File: config.mk
export PLATFORM = asap7
export DESIGN_NAME = srio_nwr_pattern_gen
export DESIGN_NICKNAME = d
export VERILOG_FILES = /design/src/rtl/srio_patgen_pkg.sv /design/src/rtl/srio_patgen_lfsr.sv /design/src/rtl/srio_nwr_pattern_gen.sv
export SDC_FILE = /design/constraint.sdc
export NUM_CORES = 1
export LEC_CHECK = 0
export BUFFER_PORTS_ARGS = -buffer_cell BUFx2_ASAP7_75t_R
export CORE_MARGIN = 1
export CORE_UTILIZATION = 63
export CORNER = TC
export CTS_BUF_LIST = BUFx16f_ASAP7_75t_R
export DETAILED_ROUTE_END_ITERATION = 16
export PLACE_DENSITY = 0.94
export SYNTH_ARGS = -nofsm -noshare
export SYNTH_HDL_FRONTEND = slang
export SYNTH_SLANG_ARGS = --single-unit
File: constraint.sdc
# times in ps, capacitances in fF
create_clock -name log_clk -period 1015 [get_ports log_clk]
set_clock_uncertainty 5 [all_clocks]
set_input_delay 0 -clock log_clk [delete_from_list [all_inputs] [get_ports log_clk]]
set_output_delay 0 -clock log_clk [all_outputs]
set_load 1 [all_outputs]
File: src/rtl/srio_patgen_pkg.sv
// Shared types and helpers for the SRIO NWRITE pattern generator.
// State encoding, PRBS lane constants and the last-beat byte-enable mask.
package srio_patgen_pkg;

  typedef enum logic [1:0] {
    ST_IDLE      = 2'd0,
    ST_ARM       = 2'd1,
    ST_SEND      = 2'd2,
    ST_WAIT_DONE = 2'd3
  } state_e;

  localparam int MAX_LEN_DEF = 256;
  localparam int BYTES_DEF   = 8;
  localparam int MAX_BYTES   = 16;

  localparam int LANE_W      = 64;
  localparam int LFSR_W      = 31;
  localparam int LFSR_TAP_HI = 30;
  localparam int LFSR_TAP_LO = 27;

  // Bit nbytes-1 carries byte 0; r = len mod nbytes, r==0 means a full last beat.
  function automatic logic [MAX_BYTES-1:0] keep_mask(input logic [4:0] r,
                                                     input logic [4:0] nbytes);
    logic [MAX_BYTES-1:0] m;
    m = '0;
    for (int i = 0; i < MAX_BYTES; i++) begin
      if ((5'(i) < nbytes) && ((r == 5'd0) || ((nbytes - 5'd1 - 5'(i)) < r)))
        m[i] = 1'b1;
    end
    return m;
  endfunction

endpackage

File: src/rtl/srio_patgen_lfsr.sv
// One 64-bit PRBS lane: Fibonacci LFSR x^31+x^28+1, 64 steps per beat.
// Only instantiated when SRIO_PATGEN_LFSR_EN is defined.
module srio_patgen_lfsr
  import srio_patgen_pkg::*;
(
  input  logic              log_clk,
  input  logic              log_rst,
  input  logic              load_i,
  input  logic              en_i,
  input  logic [LANE_W-1:0] seed_i,
  output logic [LANE_W-1:0] word_o
);

  logic [LFSR_W-1:0] state_q, state_d, seed_fold, seed_st;
  logic [LANE_W-1:0] word_q, word_d;

  function automatic logic [LFSR_W+LANE_W-1:0] run(input logic [LFSR_W-1:0] s_in);
    logic [LFSR_W-1:0] s;
    logic [LANE_W-1:0] w;
    logic              fb;
    s = s_in;
    w = '0;
    for (int i = LANE_W - 1; i >= 0; i--) begin
      w[i] = s[LFSR_W-1];
      fb   = s[LFSR_TAP_HI] ^ s[LFSR_TAP_LO];
      s    = {s[LFSR_W-2:0], fb};
    end
    return {s, w};
  endfunction

  // Fold the whole seed word into the register; an all-zero state would lock up.
  assign seed_fold = seed_i[30:0] ^ seed_i[61:31] ^ {29'd0, seed_i[63:62]};
  assign seed_st   = (seed_fold == '0) ? LFSR_W'(1) : seed_fold;

  always_comb begin
    state_d = state_q;
    word_d  = word_q;
    if (load_i)    {state_d, word_d} = run(seed_st);
    else if (en_i) {state_d, word_d} = run(state_q);
  end

  always_ff @(posedge log_clk or posedge log_rst) begin
    if (log_rst) begin
      state_q <= '0;
      word_q  <= '0;
    end else begin
      state_q <= state_d;
      word_q  <= word_d;
    end
  end

  assign word_o = word_q;

endmodule

File: src/rtl/srio_nwr_pattern_gen.sv
// Programmable NWRITE burst generator on the SRIO initiator user stream.
// Optional PRBS data under macro SRIO_PATGEN_LFSR_EN (adds cfg_mode_in).
module srio_nwr_pattern_gen
  import srio_patgen_pkg::*;
#(
  parameter int DATA_W  = 64,
  parameter int ADDR_W  = 34,
  parameter int LEN_W   = 20,
  parameter int MAX_LEN = 256,
  parameter int CNT_W   = 16
) (
  input  logic                log_clk,
  input  logic                log_rst,
  input  logic                cfg_start_in,
  input  logic                cfg_abort_in,
  input  logic [LEN_W-1:0]    cfg_len_in,
  input  logic [ADDR_W-1:0]   cfg_addr_in,
  input  logic [CNT_W-1:0]    cfg_count_in,
  input  logic [DATA_W-1:0]   cfg_seed_in,
`ifdef SRIO_PATGEN_LFSR_EN
  input  logic                cfg_mode_in,
`endif
  input  logic                nwr_ready_in,
  input  logic                nwr_busy_in,
  input  logic                nwr_done_in,
  input  logic                user_tready_in,
  output logic [ADDR_W-1:0]   user_addr_o,
  output logic [LEN_W-1:0]    user_tsize_o,
  output logic [DATA_W-1:0]   user_tdata_o,
  output logic [DATA_W/8-1:0] user_tkeep_o,
  output logic                user_tvalid_o,
  output logic                user_tfirst_o,
  output logic                user_tlast_o,
  output logic                busy_o,
  output logic                done_o,
  output logic                err_o,
  output logic [CNT_W-1:0]    xfer_cnt_o
);

  localparam int         BYTES = DATA_W / 8;
  localparam int         BLOG  = $clog2(BYTES);
  localparam logic [4:0] NB    = 5'(BYTES);

  state_e              state_q;
  logic [ADDR_W-1:0]   addr_q;
  logic [LEN_W-1:0]    len_q, tsize_q, beats_q, beat_q;
  logic [CNT_W-1:0]    count_q, xfer_q;
  logic [DATA_W-1:0]   cnt_data_q;
  logic [BYTES-1:0]    keep_q, last_keep;
  logic                valid_q, first_q, last_q, busy_q, done_q, err_q, abort_q;
  logic                cfg_legal, start_ok, beat_acc, next_is_last;
  logic [4:0]          rem;

  assign cfg_legal = (cfg_len_in != '0) && (cfg_len_in <= LEN_W'(MAX_LEN)) &&
                     (cfg_count_in != '0);
  assign start_ok  = cfg_start_in && (state_q == ST_IDLE) && cfg_legal;
  assign beat_acc  = (state_q == ST_SEND) && valid_q && user_tready_in;

  assign rem          = 5'(len_q[BLOG-1:0]);
  assign last_keep    = BYTES'(keep_mask(rem, NB));
  assign next_is_last = ((beat_q + LEN_W'(1)) == (beats_q - LEN_W'(1)));

  always_ff @(posedge log_clk or posedge log_rst) begin
    if (log_rst) begin
      state_q    <= ST_IDLE;
      addr_q     <= '0;
      len_q      <= '0;
      tsize_q    <= '0;
      beats_q    <= '0;
      beat_q     <= '0;
      count_q    <= '0;
      xfer_q     <= '0;
      cnt_data_q <= '0;
      keep_q     <= '0;
      valid_q    <= 1'b0;
      first_q    <= 1'b0;
      last_q     <= 1'b0;
      busy_q     <= 1'b0;
      done_q     <= 1'b0;
      err_q      <= 1'b0;
      abort_q    <= 1'b0;
    end else begin
      done_q <= 1'b0;
      err_q  <= 1'b0;
      if (cfg_abort_in && (state_q != ST_IDLE)) abort_q <= 1'b1;

      case (state_q)
        ST_IDLE: begin
          if (start_ok) begin
            len_q      <= cfg_len_in;
            tsize_q    <= cfg_len_in - LEN_W'(1);
            beats_q    <= (cfg_len_in + LEN_W'(BYTES - 1)) >> BLOG;
            addr_q     <= cfg_addr_in;
            count_q    <= cfg_count_in;
            cnt_data_q <= cfg_seed_in;
            xfer_q     <= '0;
            abort_q    <= 1'b0;
            busy_q     <= 1'b1;
            state_q    <= ST_ARM;
          end else if (cfg_start_in) begin
            err_q <= 1'b1;
          end
        end

        ST_ARM: begin
          if (nwr_ready_in && !nwr_busy_in) begin
            beat_q  <= '0;
            state_q <= ST_SEND;
          end
        end

        // First SEND cycle presents beat 0; afterwards each accept loads the next beat.
        ST_SEND: begin
          if (!valid_q) begin
            valid_q <= 1'b1;
            first_q <= 1'b1;
            last_q  <= (beats_q == LEN_W'(1));
            keep_q  <= (beats_q == LEN_W'(1)) ? last_keep : '1;
          end else if (beat_acc) begin
            cnt_data_q <= cnt_data_q + DATA_W'(1);
            if (last_q) begin
              valid_q <= 1'b0;
              first_q <= 1'b0;
              last_q  <= 1'b0;
              keep_q  <= '0;
              state_q <= ST_WAIT_DONE;
            end else begin
              beat_q  <= beat_q + LEN_W'(1);
              first_q <= 1'b0;
              last_q  <= next_is_last;
              keep_q  <= next_is_last ? last_keep : '1;
            end
          end
        end

        ST_WAIT_DONE: begin
          if (nwr_done_in) begin
            xfer_q <= xfer_q + CNT_W'(1);
            if (((xfer_q + CNT_W'(1)) == count_q) || abort_q || cfg_abort_in) begin
              busy_q  <= 1'b0;
              done_q  <= 1'b1;
              abort_q <= 1'b0;
              state_q <= ST_IDLE;
            end else begin
              addr_q  <= addr_q + ADDR_W'(len_q);
              state_q <= ST_ARM;
            end
          end
        end

        default: state_q <= ST_IDLE;
      endcase
    end
  end

`ifdef SRIO_PATGEN_LFSR_EN
  logic              mode_q;
  logic [DATA_W-1:0] prbs_data;

  always_ff @(posedge log_clk or posedge log_rst) begin
    if (log_rst)       mode_q <= 1'b0;
    else if (start_ok) mode_q <= cfg_mode_in;
  end

  for (genvar g = 0; g < DATA_W / LANE_W; g++) begin : g_lane
    srio_patgen_lfsr u_lfsr (
      .log_clk (log_clk),
      .log_rst (log_rst),
      .load_i  (start_ok),
      .en_i    (beat_acc),
      .seed_i  (cfg_seed_in[g*LANE_W +: LANE_W]),
      .word_o  (prbs_data[g*LANE_W +: LANE_W])
    );
  end

  assign user_tdata_o = mode_q ? prbs_data : cnt_data_q;
`else
  assign user_tdata_o = cnt_data_q;
`endif

  assign user_addr_o   = addr_q;
  assign user_tsize_o  = tsize_q;
  assign user_tkeep_o  = keep_q;
  assign user_tvalid_o = valid_q;
  assign user_tfirst_o = first_q;
  assign user_tlast_o  = last_q;
  assign busy_o        = busy_q;
  assign done_o        = done_q;
  assign err_o         = err_q;
  assign xfer_cnt_o    = xfer_q;

endmodule

File: asap7_excerpts/config.mk
# Excerpt of asap7/config.mk
# A value set with ?= is a default, which the design's own settings replace.
export DONT_USE_CELLS          = *x1p*_ASAP7* *xp*_ASAP7*
export DONT_USE_CELLS          += SDF* ICG*
export IO_PLACER_H             ?= M4
export IO_PLACER_V             ?= M5
export PLACE_DENSITY ?= 0.60
export MIN_ROUTING_LAYER       ?= M2
export MIN_CLK_ROUTING_LAYER   ?= M4
export MAX_ROUTING_LAYER       ?= M7
File: asap7_excerpts/tech.lef
# Excerpt of asap7/lef/asap7_tech_1x_201209.lef
LAYER M1
  TYPE ROUTING ;
  DIRECTION VERTICAL ;
  PITCH 0.036 ;
  WIDTH 0.018 ;
END M1
LAYER M2
  TYPE ROUTING ;
  DIRECTION HORIZONTAL ;
  WIDTH 0.018 ;
  PITCH 0.045 0.036 ;
END M2
LAYER M3
  TYPE ROUTING ;
  DIRECTION VERTICAL ;
  PITCH 0.036 ;
  WIDTH 0.018 ;
END M3
LAYER M4
  TYPE ROUTING ;
  DIRECTION HORIZONTAL ;
  PITCH 0.048 ;
  WIDTH 0.024 ;
END M4
LAYER M5
  TYPE ROUTING ;
  DIRECTION VERTICAL ;
  PITCH 0.048 ;
  WIDTH 0.024 ;
END M5
LAYER M6
  TYPE ROUTING ;
  DIRECTION HORIZONTAL ;
  PITCH 0.064 ;
  WIDTH 0.032 ;
END M6
LAYER M7
  TYPE ROUTING ;
  DIRECTION VERTICAL ;
  PITCH 0.064 ;
  WIDTH 0.032 ;
  TYPE ROUTING ;
  DIRECTION VERTICAL ;
END M7
# Excerpt of asap7/lef/asap7sc7p5t_28_R_1x_220121a.lef
SITE asap7sc7p5t
  CLASS CORE ;
  SIZE 0.054 BY 0.270 ;
END asap7sc7p5t
File: asap7_excerpts/setRC.tcl
# Excerpt of asap7/setRC.tcl
# kohm/um and fF/um, for estimates until the routed wires are extracted.
set_layer_rc -layer M2 -resistance 4.62311E-02 -capacitance 1.84542E-01
set_layer_rc -layer M3 -resistance 3.63251E-02 -capacitance 1.53955E-01
set_layer_rc -layer M4 -resistance 2.03083E-02 -capacitance 1.89434E-01
set_layer_rc -layer M5 -resistance 1.93005E-02 -capacitance 1.71593E-01
set_layer_rc -layer M6 -resistance 1.18619E-02 -capacitance 1.76146E-01
set_layer_rc -layer M7 -resistance 1.25311E-02 -capacitance 1.47030E-01
set_wire_rc -signal -resistance 3.23151E-02 -capacitance 1.73323E-01
set_wire_rc -clock -resistance 5.13971E-02 -capacitance 1.44549E-01
File: asap7_excerpts/cells.lib
/* Excerpt of the cell library that the flow read, with its values unchanged. It holds, for a
   selection of cell families, the type with the most instances after synthesis of the first run.
   Some cells of the worst setup path after synthesis of the first run are included. Some of that
   path's arcs have their delay table, with only the index points near the path's slews and loads.
   Further tables are examples, with their first few index points only. All files have the units and
   conditions of the first. Everything else is left out. */
/* asap7/lib/NLDM/asap7sc7p5t_AO_RVT_TT_nldm_211120.lib.gz */
library (asap7sc7p5t_AO_RVT_TT_nldm_211120) {
  delay_model : table_lookup;
  capacitive_load_unit (1,ff);
  leakage_power_unit : "1pW";
  time_unit : "1ps";
  voltage_unit : "1V";
  nom_temperature : 25;
  nom_voltage : 0.7;
  operating_conditions (PVT_0P7V_25C) {
    process : 1;
    temperature : 25;
    voltage : 0.7;
  }
  cell (AO21x1_ASAP7_75t_R) {
    area : 0.08748;
    leakage_power () {
      value : 121.333;
    }
    pin (Y) {
      direction : output;
      function : "(A1 * A2) + (B)";
    }
    pin (A1) {
      direction : input;
      capacitance : 0.556025;
      rise_capacitance : 0.556025;
      fall_capacitance : 0.547479;
    }
    pin (A2) {
      direction : input;
      capacitance : 0.57002;
      rise_capacitance : 0.57002;
      fall_capacitance : 0.56961;
    }
    pin (B) {
      direction : input;
      capacitance : 0.570737;
      rise_capacitance : 0.56451;
      fall_capacitance : 0.570737;
    }
  }
}
/* asap7/lib/NLDM/asap7sc7p5t_INVBUF_RVT_TT_nldm_220122.lib.gz */
library (asap7sc7p5t_INVBUF_RVT_TT_nldm_211120) {
  lu_table_template (delay_template_7x7_x1) {
    variable_1 : input_net_transition;
    variable_2 : total_output_net_capacitance;
  }
  cell (BUFx6f_ASAP7_75t_R) {
    area : 0.1458;
    pin (Y) {
      direction : output;
      function : "A";
      timing () {
        related_pin : "A";
        timing_sense : positive_unate;
        timing_type : combinational;
        cell_fall (delay_template_7x7_x1) {
          index_1 ("10, 20");
          index_2 ("5.76, 11.52");
          values ( \
            "19.9362, 23.7036", \
            "23.4789, 27.2467" \
          );
        }
      }
    }
    pin (A) {
      direction : input;
      capacitance : 1.20287;
      rise_capacitance : 1.20169;
      fall_capacitance : 1.20287;
    }
  }
  cell (INVx1_ASAP7_75t_R) {
    area : 0.04374;
    leakage_power () {
      value : 51.1588;
    }
    pin (Y) {
      direction : output;
      function : "!A";
    }
    pin (A) {
      direction : input;
      capacitance : 0.619928;
      rise_capacitance : 0.619928;
      fall_capacitance : 0.619647;
    }
  }
}
/* asap7/lib/NLDM/asap7sc7p5t_OA_RVT_TT_nldm_211120.lib.gz */
library (asap7sc7p5t_OA_RVT_TT_nldm_211120) {
  cell (OA21x2_ASAP7_75t_R) {
    area : 0.10206;
    leakage_power () {
      value : 177.822;
    }
    pin (Y) {
      direction : output;
      function : "(A1 * B) + (A2 * B)";
    }
    pin (A1) {
      direction : input;
      capacitance : 0.554684;
      rise_capacitance : 0.547145;
      fall_capacitance : 0.554684;
    }
    pin (A2) {
      direction : input;
      capacitance : 0.584891;
      rise_capacitance : 0.583924;
      fall_capacitance : 0.584891;
    }
    pin (B) {
      direction : input;
      capacitance : 0.572654;
      rise_capacitance : 0.572654;
      fall_capacitance : 0.565111;
    }
  }
}
/* asap7/lib/NLDM/asap7sc7p5t_SEQ_RVT_TT_nldm_220123.lib */
library (asap7sc7p5t_SEQ_RVT_TT_nldm_220123) {
  lu_table_template (delay_template_7x7) {
    variable_1 : input_net_transition;
    variable_2 : total_output_net_capacitance;
  }
  power_lut_template (passive_power_template_7x1) {
    variable_1 : input_transition_time;
  }
  cell (DFFASRHQNx1_ASAP7_75t_R) {
    area : 0.37908;
    leakage_power () {
      value : 288.555;
    }
    pin (QN) {
      direction : output;
      function : "IQN";
      timing () {
        related_pin : "CLK";
        timing_sense : non_unate;
        timing_type : rising_edge;
        cell_fall (delay_template_7x7) {
          index_1 ("5, 10, 20");
          index_2 ("2.88, 5.76");
          values ( \
            "67.2161, 80.6453", \
            "68.9454, 82.3745", \
            "72.3062, 85.7377" \
          );
        }
      }
    }
    pin (CLK) {
      direction : input;
      capacitance : 0.462899;
      rise_capacitance : 0.462899;
      fall_capacitance : 0.461096;
      internal_power () {
        when : "(!D * !RESETN * !SETN * !QN)";
        rise_power (passive_power_template_7x1) {
          index_1 ("5, 10");
          values ( \
            "0.267014, 0.264108" \
          );
        }
      }
    }
    pin (D) {
      direction : input;
      capacitance : 0.561679;
      rise_capacitance : 0.561679;
      fall_capacitance : 0.558755;
    }
    pin (RESETN) {
      direction : input;
      capacitance : 0.73979;
      rise_capacitance : 0.73979;
      fall_capacitance : 0.737324;
    }
    pin (SETN) {
      direction : input;
      capacitance : 1.07945;
      rise_capacitance : 1.07724;
      fall_capacitance : 1.07945;
    }
    ff (IQN,IQNN) {
      clear : "!SETN";
      clocked_on : "CLK";
      next_state : "!D";
      preset : "!RESETN";
    }
  }
}
/* asap7/lib/NLDM/asap7sc7p5t_SIMPLE_RVT_TT_nldm_211120.lib.gz */
library (asap7sc7p5t_SIMPLE_RVT_TT_nldm_211120) {
  lu_table_template (delay_template_7x7_x1) {
    variable_1 : input_net_transition;
    variable_2 : total_output_net_capacitance;
  }
  cell (AND3x1_ASAP7_75t_R) {
    area : 0.08748;
    pin (Y) {
      direction : output;
      function : "(A * B * C)";
      timing () {
        related_pin : "C";
        timing_sense : positive_unate;
        timing_type : combinational;
        cell_fall (delay_template_7x7_x1) {
          index_1 ("10, 20");
          index_2 ("0.72, 1.44");
          values ( \
            "17.0598, 19.7513", \
            "20.4921, 23.1757" \
          );
        }
      }
    }
    pin (A) {
      direction : input;
      capacitance : 0.589755;
      rise_capacitance : 0.589102;
      fall_capacitance : 0.589755;
    }
    pin (B) {
      direction : input;
      capacitance : 0.553015;
      rise_capacitance : 0.553015;
      fall_capacitance : 0.541101;
    }
    pin (C) {
      direction : input;
      capacitance : 0.55229;
      rise_capacitance : 0.55229;
      fall_capacitance : 0.539277;
    }
  }
  cell (OR3x2_ASAP7_75t_R) {
    area : 0.10206;
    pin (Y) {
      direction : output;
      function : "(A) + (B) + (C)";
      timing () {
        related_pin : "A";
        timing_sense : positive_unate;
        timing_type : combinational;
        cell_fall (delay_template_7x7_x1) {
          index_1 ("10, 20");
          index_2 ("2.88, 5.76");
          values ( \
            "37.9103, 44.5326", \
            "40.5017, 47.1283" \
          );
        }
      }
    }
    pin (A) {
      direction : input;
      capacitance : 0.59146;
      rise_capacitance : 0.59146;
      fall_capacitance : 0.590717;
    }
    pin (B) {
      direction : input;
      capacitance : 0.551112;
      rise_capacitance : 0.539741;
      fall_capacitance : 0.551112;
    }
    pin (C) {
      direction : input;
      capacitance : 0.58047;
      rise_capacitance : 0.568895;
      fall_capacitance : 0.58047;
    }
  }
}
# ---- Word-level counts from Yosys, hierarchy flattened
# Cells that the tools add are included.
dict set report word_totals {
  ff_bits 224
  inputBits 142
  out_inout_bits 148
  elab_cells 144
}
dict set report classes {
  add_sub_neg 7
  order_cmp 9
  eq_ne 16
  muxes 60
  n_reduce_logical 35
}
# op count
set op_table {}
lappend op_table {{two-way mux 64 bit} 3}
lappend op_table {{case mux 64 bit (2 select lines)} 1}
lappend op_table {{two-way mux 34 bit} 3}
lappend op_table {{two-way mux 20 bit} 4}
lappend op_table {{case mux 34 bit (2 select lines)} 1}
lappend op_table {{adder 64 x 1 -> 64 bit, second input constant} 1}
lappend op_table {{two-way mux 8 bit} 5}
lappend op_table {{case mux 20 bit (2 select lines)} 1}
lappend op_table {{adder 34 x 20 -> 34 bit} 1}
lappend op_table {{two-way mux 16 bit} 2}
lappend op_table {{case mux 16 bit (2 select lines)} 1}
lappend op_table {{two-way mux 1 bit} 30}
lappend op_table {{adder 20 x 1 -> 20 bit, second input constant} 1}
lappend op_table {{adder 20 x 3 -> 20 bit, second input constant} 1}
lappend op_table {{equality test 20 bit} 1}
lappend op_table {{<= comparator 20 x 9 -> 1 bit, second input constant} 1}
lappend op_table {{nonzero test 20 bit} 1}
lappend op_table {{subtractor 20 x 1 -> 20 bit, second input constant} 1}
lappend op_table {{inequality test 2 bit, second input constant} 9}
lappend op_table {{subtractor 17 x 1 -> 18 bit, second input constant} 1}
lappend op_table {{equality test 17 x 1 -> 1 bit, second input constant} 1}
lappend op_table {{adder 16 x 1 -> 16 bit, second input constant} 1}
lappend op_table {{equality test 16 bit} 1}
lappend op_table {{nonzero test 16 bit} 1}
lappend op_table {{other kinds (20)} 54}

# ---- Logic depth before layout (Yosys ltp)
# Gate-level depths: netlist of the first run.
dict set report logic_depth {
  word_depth 7
  depth_mapped 11
  ltp_nobuf 10
}

# ---- Least setup slack after synthesis of the first run
# No wires, ideal clock.
dict set report synth_timing {
  path_type {register -> register}
  startpoint {reg cnt_data_q[0] (netlist: user_tdata_o[0])}
  endpoint {reg cnt_data_q[54] (netlist: user_tdata_o[54])}
  setup_ps 25.5
  arrival_time_ps 426.9
  required_ps 984.5
  path_slack_ps 557.6
  stages_incl_launch_ff 11
  n_path_buf 2
  period_less_slack_ps 457.4
  path_cell_list {DFFASRHQNx1 -> OR3x1 -> OR5x1 -> OR4x1 -> BUFx6f -> OR3x2 -> OR4x1 -> BUFx6f -> OR5x1 -> AND3x1 -> AOI21x1}
}
dict set report synth_between {
  elab_chain_cells 4
}
# element line_no
set synth_lines {}
lappend synth_lines {{start: declaration} srio_nwr_pattern_gen.sv:48} ;# logic [DATA_W-1:0] cnt_data_q;
lappend synth_lines {{start signal: assignment} srio_nwr_pattern_gen.sv:95} ;# cnt_data_q <= cfg_seed_in;
lappend synth_lines {{start signal: assignment} srio_nwr_pattern_gen.sv:120} ;# cnt_data_q <= cnt_data_q + DATA_W'(1);
lappend synth_lines {{adder 64 x 1 -> 64 bit} srio_nwr_pattern_gen.sv:120}
lappend synth_lines {{two-way mux 64 bit} srio_nwr_pattern_gen.sv:119} ;# end else if (beat_acc) begin
lappend synth_lines {{two-way mux 64 bit} srio_nwr_pattern_gen.sv:114} ;# if (!valid_q) begin
lappend synth_lines {{case mux 64 bit (2 select lines)} srio_nwr_pattern_gen.sv:87} ;# case (state_q)
# Every way passes these cells. The select of a mux whose other input is x is not followed.
# A chain may end at the register's enable or synchronous reset.

# ---- Worst setup path after layout of the first run
dict set report layout_timing {
  startpoint {reg xfer_q[1] (netlist: xfer_cnt_o[1])}
  endpoint {reg addr_q[1] (netlist: user_addr_o[1])}
}
dict set report layout_between {
  elab_chain_cells 6
}
# element line_no
set layout_lines {}
lappend layout_lines {{start: declaration} srio_nwr_pattern_gen.sv:47} ;# logic [CNT_W-1:0] count_q, xfer_q;
lappend layout_lines {{start signal: assignment} srio_nwr_pattern_gen.sv:138} ;# xfer_q <= xfer_q + CNT_W'(1);
lappend layout_lines {{adder 16 x 1 -> 16 bit} srio_nwr_pattern_gen.sv:139} ;# if (((xfer_q + CNT_W'(1)) == count_q) || abort_q || cfg_abort_in) begin
lappend layout_lines {{equality test 16 bit} srio_nwr_pattern_gen.sv:139}
lappend layout_lines {{logical OR 1 bit (2 in a row)} srio_nwr_pattern_gen.sv:139}
lappend layout_lines {{inequality test 2 bit (no line)} n/a}
lappend layout_lines {{AND reduction 4 bit (no line)} n/a}
lappend layout_lines {{end signal: assignment} srio_nwr_pattern_gen.sv:93} ;# addr_q <= cfg_addr_in;
lappend layout_lines {{end signal: assignment} srio_nwr_pattern_gen.sv:145} ;# addr_q <= addr_q + ADDR_W'(len_q);
lappend layout_lines {{end: declaration} srio_nwr_pattern_gen.sv:45} ;# logic [ADDR_W-1:0] addr_q;
# Every way passes these cells.

# ---- Cells and area after synthesis of the first run, for the excerpt's cell types
# cell count total_area_um2
set synth_cell_usage {}
lappend synth_cell_usage {DFFASRHQNx1 224 84.914}
lappend synth_cell_usage {INVx1 203 8.879}
lappend synth_cell_usage {AO21x1 149 13.035}
lappend synth_cell_usage {OA21x2 118 12.043}
lappend synth_cell_usage {AND3x1 49 4.287}
lappend synth_cell_usage {BUFx6f 2 0.292}
lappend synth_cell_usage {OR3x2 1 0.102}
lappend synth_cell_usage {{other types (36)} 940 104.232}
lappend synth_cell_usage {total 1686 227.783}

# ---- Cell delays on the worst setup path before layout of the first run
# No wires, ideal clock.
dict set report synth_path_start {
  path_type {register -> register}
  launch_clock_arrival_ps 0.0
}
# cell arc edge_in_out input_slew_ps fanout output_load_fF arc_delay_ps
set synth_path_arcs {}
lappend synth_path_arcs {DFFASRHQNx1 {CLK -> QN} {rise -> fall} 0.0 6 3.49 68.3}
lappend synth_path_arcs {OR3x1 {A -> Y} {fall -> fall} 42.0 4 2.06 41.8}
lappend synth_path_arcs {OR5x1 {D -> Y} {fall -> fall} 21.4 6 3.73 63.4}
lappend synth_path_arcs {OR4x1 {C -> Y} {fall -> fall} 37.1 1 1.20 45.1}
lappend synth_path_arcs {BUFx6f {A -> Y} {fall -> fall} 17.7 10 6.03 22.9}
lappend synth_path_arcs {OR3x2 {A -> Y} {fall -> fall} 11.6 7 3.84 40.5}
lappend synth_path_arcs {OR4x1 {D -> Y} {fall -> fall} 22.8 1 1.20 42.8}
lappend synth_path_arcs {BUFx6f {A -> Y} {fall -> fall} 17.8 10 7.89 24.1}
lappend synth_path_arcs {OR5x1 {E -> Y} {fall -> fall} 13.7 1 0.54 46.1}
lappend synth_path_arcs {AND3x1 {C -> Y} {fall -> fall} 15.2 1 1.13 20.4}
lappend synth_path_arcs {AOI21x1 {B -> Y} {fall -> rise} 11.4 1 0.56 11.5}
dict set report synth_path_end {
  arrival_time_ps 426.9
  required_ps 984.5
  path_slack_ps 557.6
}

==> reports/metrics.cfg, run 1 <==
[clocking]
cts.sinks = 224
cts_tree = done
htreeDepth = 1
cts_buffers = 15
clock-root-buffer = BUFx16f
cts.clk_slew.worst_paths_ps = 19
post_cts_resized = 0
cts_buffer_depth = 3
cts_setup_buffers = 0
clk-insertion-delay-late_ps = 70

[job]
cap_viol_max_count = 0

[sta]
final_max_slew_viol_count = 0
slew_headroom = 0.0668
setup-violations-final = 0
fin_crit_ps = 564
fmax_mhz = 1770
period_share = 0.556
worst_pin_slew_ps = 299
totalNegativeSetupSlack_ps = 0
hold_viol_final = 0
rsz0062_at_grt = false

[outcome]
status = completed

[final_layout]
diodes = 0
fin_nets = 2634
final_cells = 2639
final_util = 0.806
drive_above_1_share = 0.429
final_area_um2 = 289
synthToLayoutAreaGrowth_pct = 26.7

[critical_path]
max_stage_delay_ps = 87
cp_num_buf_inv = 1
worstPathArrival_ps = 605
path_max_fanout = 44
cp-start-kind = flop
cpLargestDelayFamily = simple AND/OR/NAND/NOR gates
cp-end-kind = flop
worstPathCellList = OR5x1 -> OR5x1 -> XNOR2x2 -> AND4x1 -> AND4x1 -> OAI21x1 -> BUFx3 -> OA211x2 -> AOI21x1
worstPathRequired_ps = 1055
worst-setup-path-type = reg -> reg
critPathSlowestCell = DFFASRHQNx1

[route]
via_per_inst = 7.89
vias = 20800
drc = 0
drt_iter0_drc = 595
ant_nets = 0
firstDrtPassIters = 4
wirelength_um = 6350
wl_per_cell_um = 2.41

[power_and_ir_drop]
p_comb_frac = 0.542
seq_power_share = 0.304
p_leak_nw = 227
switchingPower_w = 0.000578
p_int_w = 0.000781
irDropWorstVdd_v = 0.00264
p_total_w = 0.00136
sw_frac_of_total = 0.425
p_per_area_nw_per_um2 = 4710
power_frac_clock = 0.153

[floorplan]
die_x_um = 21.0
ios = 290
die_height_um = 21.0
rows = 70
start_util = 0.636
core_area_um2 = 358
dieArea_um2 = 442

[global_route]
grt_usage = 0.169
grt_pass1_wl_um = 9790
grt_overflow = 0
grt_max_degree = 125
grt_pass1_vias = 19200

[place]
port_buffers = 289
dpl.cell_count = 2249
dpl-instance-area_um2 = 256
gp_congestion = 0.599
hpwl_um = 3840

[logic_synthesis]
ys_types = 43
syn_inst = 1686
ys_warn_count = 1
ys_seq_area_frac = 0.373
syn_avg_cell_area_um2 = 0.135
synth_seq_cells = 224
syn_area_um2 = 228

[hold_path]
min_path_type = in -> reg

==> flip-flops by register name, indices dropped and copies added, names as in the netlist, 2 cells and up <==
name          count
beat_q           20
user_tkeep_o      8
user_tsize_o     20
state_q           2
xfer_cnt_o       16
beats_q          17
count_q          16
user_tdata_o     64
len_q            20
user_addr_o      34
==> timing repair <==
item                                    4_1_cts  5_1_grt
endpoints found under the setup margin        0        0
hold endpoints to repair                    256        1
hold buffers                                364        1
==> cells by family (layout without fill, tap and decap cells) <==
family                     count (synthesis)  after routing  synth area share
AOI/OAI and AO/OA                        530            530             0.262
and+or+nand+nor                          503            503             0.205
buffers and inverters                    302            892            0.0716
DFF                                      224            224             0.373
xor gates and xnor gates                 119            119            0.0839
adders and majority gates                  7              7           0.00435
other                                      1            224          0.000192
==> area by class of cell <==
cell class	count	area, um^2
multi-input combinational	1159	127
tie	224	9.80
tap	140	4.08
clock buffer	15	4.81
timing repair buffer	664	48.6
fill	1340	69.6
inverter	203	8.92
sequential	224	84.9
clock inverter	10	0.991
==> cells in the final DEF (no fill, tap or decap), types with 7 or more instances in the layout <==
master | Yosys | routed
TIEHIx1 | 1 | 224
OR5x1 | 20 | 20
OR2x2 | 50 | 50
OA21x2 | 118 | 118
OR3x1 | 74 | 74
BUFx3 | 4 | 9
INVx1 | 203 | 204
OA22x2 | 7 | 7
AOI21x1 | 41 | 41
BUFx2 | 93 | 654
OA211x2 | 12 | 12
NOR2x1 | 76 | 76
AO221x1 | 8 | 8
DFFASRHQNx1 | 224 | 224
OAI21x1 | 49 | 49
AND2x2 | 60 | 60
AO32x1 | 30 | 30
AO22x1 | 66 | 66
AND4x1 | 28 | 28
OR4x1 | 47 | 47
NOR3x1 | 7 | 7
AO21x1 | 149 | 149
AND5x1 | 11 | 11
XNOR2x2 | 81 | 81
AND3x1 | 49 | 49
BUFx16f | 0 | 15
NAND2x1 | 78 | 78
XOR2x2 | 36 | 36
OAI22x1 | 16 | 16
AOI22x1 | 15 | 15
==> final timing paths <==
kind	startpoint	endpoint	slack [ps]	depth (start not counted)
worst max-delay path	xfer_cnt_o[1]$_DFFE_PP0P_	user_addr_o[1]$_DFFE_PP0P_	451	9
worst max register to register	xfer_cnt_o[1]$_DFFE_PP0P_	user_addr_o[1]$_DFFE_PP0P_	451	9
worst min-delay path	cfg_seed_in[20]	user_tdata_o[20]$_DFFE_PP0P_	0.4	5
max in group asynchronous	log_rst	user_addr_o[4]$_DFFE_PP0P_	785	6
worst min register to register	user_tsize_o[2]$_DFFE_PP0P_	user_tsize_o[2]$_DFFE_PP0P_	54	1
min in group asynchronous	log_rst	user_tdata_o[45]$_DFFE_PP0P_	10	5
==> routing by layer <==
layer | up-vias | part of all wire | wire length, um | global-route usage
M1 | 7274 | - | - | -
M2 | 10900 | 0.27 | 1710 | 0.364
M3 | 2391 | 0.52 | 3290 | 0.375
M4 | 305 | 0.17 | 1060 | 0.0438
M5 | 8 | 0.044 | 278 | 0.0404
M6 | 2 | 0.00094 | 6 | 0.000144
M7 | - | 0.00079 | 5 | 0.00116
==> stage by stage <==
step | hold slack, ps | setup WS [ps]
final | 0.429 | 451
after global routing | 0.128 | 449
after floorplan | -2.60 | 394
after global placement | 20.1 | 491
after CTS | 0.0262 | 479
after detailed placement | 20.3 | 483
==> cell usage after synthesis (all sizes together) <==
| cell type | instances | area, um^2 |
|---|---|---|
| AND2 | 60 | 5.25 |
| AND3 | 49 | 4.29 |
| AND4 | 28 | 2.86 |
| AND5 | 11 | 1.28 |
| AO21 | 149 | 13.0 |
| AO211 | 2 | 0.467 |
| AO22 | 66 | 8.66 |
| AO221 | 8 | 1.17 |
| AO31 | 2 | 0.467 |
| AO32 | 30 | 3.50 |
| AOI21 | 41 | 4.78 |
| AOI211 | 5 | 0.875 |
| AOI22 | 15 | 2.19 |
| AOI221 | 1 | 0.204 |
| BUF | 99 | 7.42 |
| DFFASRHQN | 224 | 84.9 |
| FA | 1 | 0.204 |
| INV | 203 | 8.88 |
| MAJ | 6 | 0.787 |
| NAND2 | 78 | 6.82 |
| NAND3 | 2 | 0.321 |
| NOR2 | 76 | 6.65 |
| NOR3 | 7 | 1.12 |
| OA21 | 118 | 12.0 |
| OA211 | 12 | 1.40 |
| OA22 | 7 | 1.02 |
| OA221 | 3 | 0.700 |
| OA222 | 1 | 0.175 |
| OA31 | 4 | 0.875 |
| OA33 | 1 | 0.146 |
| OAI21 | 49 | 5.72 |
| OAI22 | 16 | 2.33 |
| OR2 | 50 | 4.37 |
| OR3 | 75 | 6.58 |
| OR4 | 47 | 4.80 |
| OR5 | 20 | 2.33 |
| TIEHI | 1 | 0.0437 |
| XNOR2 | 83 | 13.3 |
| XOR2 | 36 | 5.77 |
==> worst reg2reg max path: cells and delay by family (launching register included) <==
kind / cells / stage delay (ps)
compound gates: 3 / 123
simple gates: 4 / 236
flops: 1 / 87
xor+xnor: 1 / 36
buf+inv: 1 / 57
==> power groups by stage <==
stage                     registers (W)  logic, W  clock network [W]
after CTS                      0.000408  0.000713           0.000206
after global routing           0.000417  0.000762           0.000215
after global placement         0.000409  0.000654                  0
final                          0.000413  0.000737           0.000209
after detailed placement       0.000412  0.000664                  0
after floorplan                0.000390  0.000558                  0
(Power assumes the default switching activity.)
==> run 2, diff against run 1 <==
CORE_UTILIZATION = 58   (was 63)
PLACE_DENSITY = 0.88   (was 0.94)
clock period = 576 ps   (was 1015 ps; I/O delays follow)
==> run 2 against run 1 <==
  * Clock power up 70%
  * Cell area up 0.49%
  * First-iteration DRC count down 6.1%
  * Combinational power up 76%
  * Global-route usage down 1.6 points
  * Maximum frequency up 6.0%
  * Utilization down 6.1 points
  * Via count down 1.4%
  * Sequential power up 75%
  * Register-to-register slack worse by 410 ps
  * Wire length down 1.6%
==> reports/metrics.cfg, run 2 (synthesized netlist as in run 1, its figures left out) <==
[outcome]
status = completed  ; unchanged

[critical_path]
cpLargestDelayFamily = simple AND/OR/NAND/NOR gates  ; unchanged
worstPathRequired_ps = 619  ; was 1055 ps
cp-start-kind = flop  ; unchanged
r2r_cells = 9  ; unchanged
cp-end-kind = flop  ; unchanged
crit_path_frequent_cell = OR4x1
worstPathCellList = OR3x1 -> OR5x1 -> OR4x1 -> OR3x2 -> OR4x1 -> NOR2x1 -> AO32x1 -> BUFx2 -> AO21x1  ; was OR5x1 -> OR5x1 -> XNOR2x2 -> AND4x1 -> AND4x1 -> OAI21x1 -> BUFx3 -> OA211x2 -> AOI21x1
cp_num_buf_inv = 1  ; unchanged
worst-setup-path-type = reg -> reg  ; unchanged
worstPathArrival_ps = 575  ; was 605 ps
max_stage_delay_ps = 77  ; was 87 ps
rr_startpoint = user_tdata_o[0]$_DFFE_PP0P_  ; was xfer_cnt_o[1]$_DFFE_PP0P_
ff2ff_setup_slack_ps = 44  ; was 451 ps
critPathSlowestCell = DFFASRHQNx1  ; unchanged
rr_endpoint = user_tdata_o[52]$_DFFE_PP0P_  ; was user_addr_o[1]$_DFFE_PP0P_
crit_cells = 9  ; unchanged
path_max_fanout = 10  ; was 44

[final_layout]
diodes = 0  ; unchanged
final_common_cell = BUFx2  ; unchanged
layout_common_cells = BUFx2 (666), DFFASRHQNx1 (224), TIEHIx1 (224)  ; was BUFx2 (654), DFFASRHQNx1 (224), TIEHIx1 (224)
synthToLayoutAreaGrowth_pct = 27.3  ; was 26.7%
final_util = 0.745  ; was 0.806
final_cells = 2662  ; was 2639
fin_nets = 2651  ; was 2634
nFillCells = 1576  ; was 1340
largest_reg_flops = 64  ; unchanged
multi_input_area_um2 = 127  ; unchanged
final-seq-area_um2 = 84.9  ; unchanged
drive_above_1_share = 0.433  ; was 0.429

[sta]
slew_headroom = 0.209  ; was 0.0668
hold_viol_final = 0  ; unchanged
totalNegativeSetupSlack_ps = 0  ; unchanged
fmax_mhz = 1880  ; was 1770 MHz
period_share = 0.924  ; was 0.556
rsz0062_at_grt = false  ; unchanged
worst_pin_slew_ps = 253  ; was 299 ps
final_max_slew_viol_count = 0  ; unchanged
fin_crit_ps = 532  ; was 564 ps
setup-violations-final = 0  ; unchanged
whs_ps = 3.65  ; was 0.429 ps

[clocking]
cts.sinks = 224  ; unchanged
cts_hold_buf = 376  ; was 364
cts.clk_slew.worst_paths_ps = 17  ; was 19 ps
clock-root-buffer = BUFx16f  ; unchanged
cts_tree = done  ; unchanged
cts_buffers = 14  ; was 15
cts_buffer_depth = 3  ; unchanged
htreeDepth = 1  ; unchanged
post_cts_resized = 0  ; unchanged
clk-insertion-delay-late_ps = 71  ; was 70 ps
cts_setup_buffers = 0  ; unchanged

[hold_path]
min_path_type = in -> reg  ; unchanged
whs_endpoint = user_tdata_o[63]$_DFFE_PP0P_  ; was user_tdata_o[20]$_DFFE_PP0P_
hold_start = cfg_seed_in[63]  ; was cfg_seed_in[20]
min_path_cells = 5  ; unchanged

[route]
drt_iter0_drc = 559  ; was 595
ant_nets = 0  ; unchanged
vias = 20500  ; was 20800
drc = 0  ; unchanged
wl_per_cell_um = 2.35  ; was 2.41 um
via_per_inst = 7.71  ; was 7.89
route.m4.wl_um = 984  ; was 1060 um
dr_wl_m3_um = 3230  ; was 3290 um
firstDrtPassIters = 4  ; unchanged
wirelength_um = 6250  ; was 6350 um
wl_m2_um = 1810  ; was 1710 um

[place]
hpwl_um = 4020  ; was 3840 um
port_buffers = 289  ; unchanged
gp_congestion = 0.600  ; was 0.599
dpl.cell_count = 2261  ; was 2249

[job]
cap_viol_max_count = 0  ; unchanged

[global_route]
grt_max_degree = 86  ; was 125
grt_pass1_vias = 18800  ; was 19200
grt_pass1_wl_um = 9740  ; was 9790 um
grt_usage = 0.154  ; was 0.169
grt_overflow = 0  ; unchanged

[floorplan]
die_height_um = 21.8  ; was 21.0 um
dieArea_um2 = 476  ; was 442 um^2
rows = 73  ; was 70
core_area_um2 = 390  ; was 358 um^2
die_x_um = 21.8  ; was 21.0 um
ios = 290  ; unchanged
start_util = 0.585  ; was 0.636

[power_and_ir_drop]
p_total_w = 0.00238  ; was 0.00136 W
p_leak_nw = 229  ; was 227 nW
p_per_area_nw_per_um2 = 8210  ; was 4710 nW/um^2
irDropWorstVdd_v = 0.00435  ; was 0.00264 V

[run 2: how the worst max path moves through the flow]
stage	start	endpoint	slack, ps
3_5_place_dp	user_tdata_o[0]$_DFFE_PP0P_	user_tdata_o[54]$_DFFE_PP0P_	66
6_report	user_tdata_o[0]$_DFFE_PP0P_	user_tdata_o[52]$_DFFE_PP0P_	44
3_3_place_gp	xfer_cnt_o[1]$_DFFE_PP0P_	user_addr_o[18]$_DFFE_PP0P_	75
2_1_floorplan	user_tdata_o[0]$_DFFE_PP0P_	user_tdata_o[54]$_DFFE_PP0P_	119
4_1_cts	xfer_cnt_o[1]$_DFFE_PP0P_	user_addr_o[18]$_DFFE_PP0P_	63
5_1_grt	user_tdata_o[0]$_DFFE_PP0P_	user_tdata_o[61]$_DFFE_PP0P_	37
[run 2: worst reg2reg max path, stage by stage, from the launching register on]
cell	delay (ps)
DFFASRHQNx1	77
OR3x1	47
OR5x1	72
OR4x1	77
OR3x2	60
OR4x1	76
NOR2x1	30
AO32x1	29
BUFx2	21
AO21x1	18
[run 2: area by class of cell]
type	instances	share of cell area
multi-input cells	1159	0.436
tie cells	224	0.0338
clock inverters	9	0.00211
inverters	203	0.0309
flip-flops and latches	224	0.293
repair buffers	682	0.173
clock buffers	15	0.0166
well taps	146	0.0147
[run 2: routing by layer]
| metal | track usage | share of wire | vias up |
|---|---|---|---|
| M1 | - | - | 7307 |
| M2 | 0.338 | 0.29 | 10900 |
| M3 | 0.336 | 0.52 | 2116 |
| M4 | 0.0421 | 0.16 | 252 |
| M5 | 0.0308 | 0.035 | 0 |
| M6 | 0 | 0 | 0 |
| M7 | 0 | 0 | - |
[run 2: power by group]
group,switching [W],total [W],internal [W],leakage (nW)
logic,0.000670,0.00130,0.000633,182
clock network,0.000171,0.000356,0.000185,8.29
registers,0.000163,0.000721,0.000558,39.1
total,0.00100,0.00238,0.00138,229
[run 2: stage by stage]
step	setup slack, ps	cell area [um^2]
after floorplan	119	238
after global placement	74.6	257
after detailed placement	65.5	257
after CTS	62.6	290
after global routing	37.0	290
final	43.7	290
==> run 3, diff against run 2 <==
ABC_AREA = 1   (was not set)
CORE_MARGIN = 1.5   (was 1)
CORE_UTILIZATION = 59   (was 58)
==> run 3 against run 2 <==
  * Critical path depth is 3 higher
  * Cell area is 8.3% higher
  * Synthesized cell count is 19% higher
  * Combinational power is 37% higher
  * Wire length is 7.8% higher
  * Register-to-register slack better by 41 ps
  * Critical path type unchanged
  * Critical endpoint is now user_tdata_o[54]$_DFFE_PP0P_
==> reports/metrics.cfg, run 3 <==
[hold_path]
whs_endpoint = user_tdata_o[16]$_DFFE_PP0P_  ; was user_tdata_o[63]$_DFFE_PP0P_
min_path_type = in -> reg  ; unchanged
min_path_cells = 5  ; unchanged
hold_start = cfg_seed_in[16]  ; was cfg_seed_in[63]

[route]
via_per_inst = 7.16  ; was 7.71
ant_nets = 0  ; unchanged
wirelength_um = 6740  ; was 6250 um
drt_iter0_drc = 448  ; was 559
firstDrtPassIters = 4  ; unchanged
vias = 21100  ; was 20500
drc = 0  ; unchanged
wl_per_cell_um = 2.29  ; was 2.35 um

[power_and_ir_drop]
p_per_area_nw_per_um2 = 9030  ; was 8210 nW/um^2
seq_power_share = 0.249  ; was 0.303
power_frac_clock = 0.125  ; was 0.150
p_int_w = 0.00150  ; was 0.00138 W
irDropWorstVdd_v = 0.00572  ; was 0.00435 V
sw_frac_of_total = 0.472  ; was 0.422
p_comb_frac = 0.626  ; was 0.548
switchingPower_w = 0.00134  ; was 0.00100 W
p_leak_nw = 234  ; was 229 nW

[final_layout]
diodes = 0  ; unchanged
largest_reg_flops = 64  ; unchanged
layout_common_cells = BUFx2 (602), INVx1 (278), NOR2x1 (257)  ; was BUFx2 (666), DFFASRHQNx1 (224), TIEHIx1 (224)
nFillCells = 1824  ; was 1576
multi_input_area_um2 = 151  ; was 127 um^2
synthToLayoutAreaGrowth_pct = 22.9  ; was 27.3%
drive_above_1_share = 0.353  ; was 0.433
fin_nets = 2932  ; was 2651
final_common_cell = BUFx2  ; unchanged
final_cells = 2946  ; was 2662
final_util = 0.736  ; was 0.745
final-seq-area_um2 = 84.9  ; unchanged

[critical_path]
critPathSlowestCell = DFFASRHQNx1  ; unchanged
cp-end-kind = flop  ; unchanged
rr_startpoint = user_tdata_o[0]$_DFFE_PP0P_  ; unchanged
r2r_cells = 12  ; was 9
worstPathRequired_ps = 622  ; was 619 ps
timing.critical_path.from = user_tdata_o[0]$_DFFE_PP0P_  ; unchanged
ff2ff_setup_slack_ps = 85  ; was 44 ps
cp-start-kind = flop  ; unchanged
worst-setup-path-type = reg -> reg  ; unchanged
path_max_fanout = 10  ; unchanged
max_stage_delay_ps = 77  ; about the same
rr_endpoint = user_tdata_o[54]$_DFFE_PP0P_  ; was user_tdata_o[52]$_DFFE_PP0P_
worstPathCellList = NOR2x1 -> NAND2x1 -> OR3x1 -> NOR2x1 -> NAND3x1 -> NOR2x1 -> NAND2x1 -> NOR2x1 -> XOR2x2 -> NOR2x1 -> OAI21x1 -> BUFx2  ; was OR3x1 -> OR5x1 -> OR4x1 -> OR3x2 -> OR4x1 -> NOR2x1 -> AO32x1 -> BUFx2 -> AO21x1
worstPathArrival_ps = 537  ; was 575 ps
crit_path_frequent_cell = NOR2x1  ; was OR4x1

[floorplan]
core_area_um2 = 427  ; was 390 um^2
rows = 76  ; was 73
dieArea_um2 = 567  ; was 476 um^2
die_height_um = 23.8  ; was 21.8 um
die_x_um = 23.8  ; was 21.8 um
ios = 290  ; unchanged
start_util = 0.599  ; was 0.585

[clocking]
clock-root-buffer = BUFx16f  ; unchanged
cts.sinks = 224  ; unchanged
cts.clk_slew.worst_paths_ps = 17  ; about the same
cts_buffers = 15  ; was 14
post_cts_resized = 0  ; unchanged
htreeDepth = 1  ; unchanged
clk-insertion-delay-late_ps = 70  ; was 71 ps
cts_buffer_depth = 3  ; unchanged
cts_tree = done  ; unchanged

[logic_synthesis]
synth.area.top_cells = DFFASRHQNx1 (33%), NOR2x1 (8.8%), NAND2x1 (7.1%), XOR2x2 (6.9%), OAI21x1 (5.5%)  ; was DFFASRHQNx1 (37%), AO21x1 (5.7%), XNOR2x2 (5.7%), OA21x2 (5.3%), INVx1 (3.9%)
syn_avg_cell_area_um2 = 0.127  ; was 0.135 um^2
synth.most_common_cell = INVx1  ; was DFFASRHQNx1
synth_seq_cells = 224  ; unchanged
synthArstFlopShare = 1.00  ; unchanged
synth_top_area_share = 0.332  ; was 0.373
ys_warn_count = 1  ; unchanged
yosys.area.top_type = DFFASRHQNx1  ; unchanged
syn_area_um2 = 256  ; was 228 um^2
ys.flop_type = DFFASRHQNx1  ; unchanged
syn_inst = 2012  ; was 1686
ys_seq_area_frac = 0.332  ; was 0.373
ys_types = 41  ; was 43
synth_commonest_cells = INVx1 (278), NOR2x1 (257), DFFASRHQNx1 (224), NAND2x1 (206), AO21x1 (159)  ; was DFFASRHQNx1 (224), INVx1 (203), AO21x1 (149), OA21x2 (118), BUFx2 (93)

[sta]
rsz0062_at_grt = false  ; unchanged
setup-violations-final = 0  ; unchanged
period_share = 0.853  ; was 0.924
totalNegativeSetupSlack_ps = 0  ; unchanged
fmax_mhz = 2040  ; was 1880 MHz
setup_slack_ps = 84.7  ; was 43.7 ps
worst_pin_slew_ps = 259  ; was 253 ps
slew_headroom = 0.190  ; was 0.209
fin_crit_ps = 491  ; was 532 ps
final_max_slew_viol_count = 0  ; unchanged
hold_viol_final = 0  ; unchanged

[global_route]
grt_overflow = 0  ; unchanged
grt_pass1_wl_um = 10400  ; was 9740 um
grt_max_degree = 120  ; was 86
grt_usage = 0.139  ; was 0.154
grt_pass1_vias = 19700  ; was 18800

[place]
dpl_worst_slack_ps = 101  ; was 65.5 ps
port_buffers = 289  ; unchanged
dpl.cell_count = 2611  ; was 2261
hpwl_um = 4660  ; was 4020 um
gp_congestion = 0.584  ; was 0.600

[outcome]
status = completed  ; unchanged

[job]
cap_viol_max_count = 0  ; unchanged

==> run 3: cell count changes after synthesis, moves of 38 or more <==
cell / delta
OR3x1: -42
AOI21x1: +78
OAI21x1: +71
AO22x1: -47
OA21x2: -80
NAND2x1: +128
NOR3x1: +38
XNOR2x2: -62
OR2x2: -48
INVx1: +75
AND2x2: +61
NOR2x1: +181
XOR2x2: +74
==> run 3: critical path, delay by kind of cell (launching register included) <==
family / cells / cell delay, ps
AOI/OAI and AO/OA: 1 / 19
xor gates and xnor gates: 1 / 40
buffers and inverters: 1 / 21
DFF: 1 / 77
and+or+nand+nor: 9 / 307
==> run 3: routing by layer <==
| metal | track usage | vias to the layer above | wire length, um |
|---|---|---|---|
| M5 | 0.0262 | 6 | 238 |
| M2 | 0.301 | 11300 | 2020 |
| M3 | 0.304 | 1858 | 3470 |
| M7 | 0 | - | 0 |
| M6 | 0 | 0 | 0 |
| M1 | - | 7719 | - |
| M4 | 0.0434 | 229 | 1010 |
==> run 3: cells by family after synthesis <==
family | Yosys count | share of synthesized area
adder cells (fa/ha/maj) | 1 | 0.000799
XOR/XNOR | 134 | 0.0844
other | 1 | 0.000171
AND/OR/NAND/NOR | 808 | 0.307
AO/OA/AOI/OAI | 474 | 0.199
flip-flops | 224 | 0.332
buffers and inverters | 370 | 0.0762
==> run 3: how the worst max path moves through the flow <==
stage / endpoint / slack (ps) / cells after the start
finish: user_tdata_o[54]$_DFFE_PP0P_ / 85 / 12
global route: user_tdata_o[54]$_DFFE_PP0P_ / 69 / 12
CTS: user_tdata_o[54]$_DFFE_PP0P_ / 92 / 12
detailed placement: user_addr_o[15]$_DFFE_PP0P_ / 101 / 15
global placement: user_addr_o[15]$_DFFE_PP0P_ / 111 / 13
floorplan: user_addr_o[1]$_DFFE_PP0P_ / 149 / 15
==> run 3: through the flow <==
stage / total power (W) / instance area (um^2) / hold slack, ps
5_1_grt: 0.00292 / 314 / 1.28
6_report: 0.00284 / 314 / 3.28
4_1_cts: 0.00280 / 314 / 0.114
3_5_place_dp: 0.00239 / 286 / 17.6
3_3_place_gp: 0.00236 / 286 / 17.0
2_1_floorplan: 0.00212 / 265 / -2.67
==> run 3: cell type report <==
| type | instances | area share |
|---|---|---|
| multi-input cells | 1417 | 0.481 |
| flip-flops and latches | 224 | 0.270 |
| repair buffers | 617 | 0.145 |
| inverters | 290 | 0.0414 |
| tie cells | 224 | 0.0312 |
| clock buffers | 15 | 0.0153 |
| well taps | 152 | 0.0141 |
| clock inverters | 7 | 0.00135 |
==> run 3: power by group through the flow <==
stage	clock [W]	combinational [W]	sequential (W)
finish	0.000354	0.00178	0.000708
global route	0.000366	0.00184	0.000714
CTS	0.000353	0.00175	0.000705
detailed placement	0	0.00167	0.000714
global placement	0	0.00165	0.000710
floorplan	0	0.00143	0.000692
==> run 3: timing repair <==
action / in CTS / in global routing
setup endpoints to repair: 0 / 0
hold buffers: 311 / 2
setup buffers: 0 / 0
endpoints found under the hold margin: 257 / 14
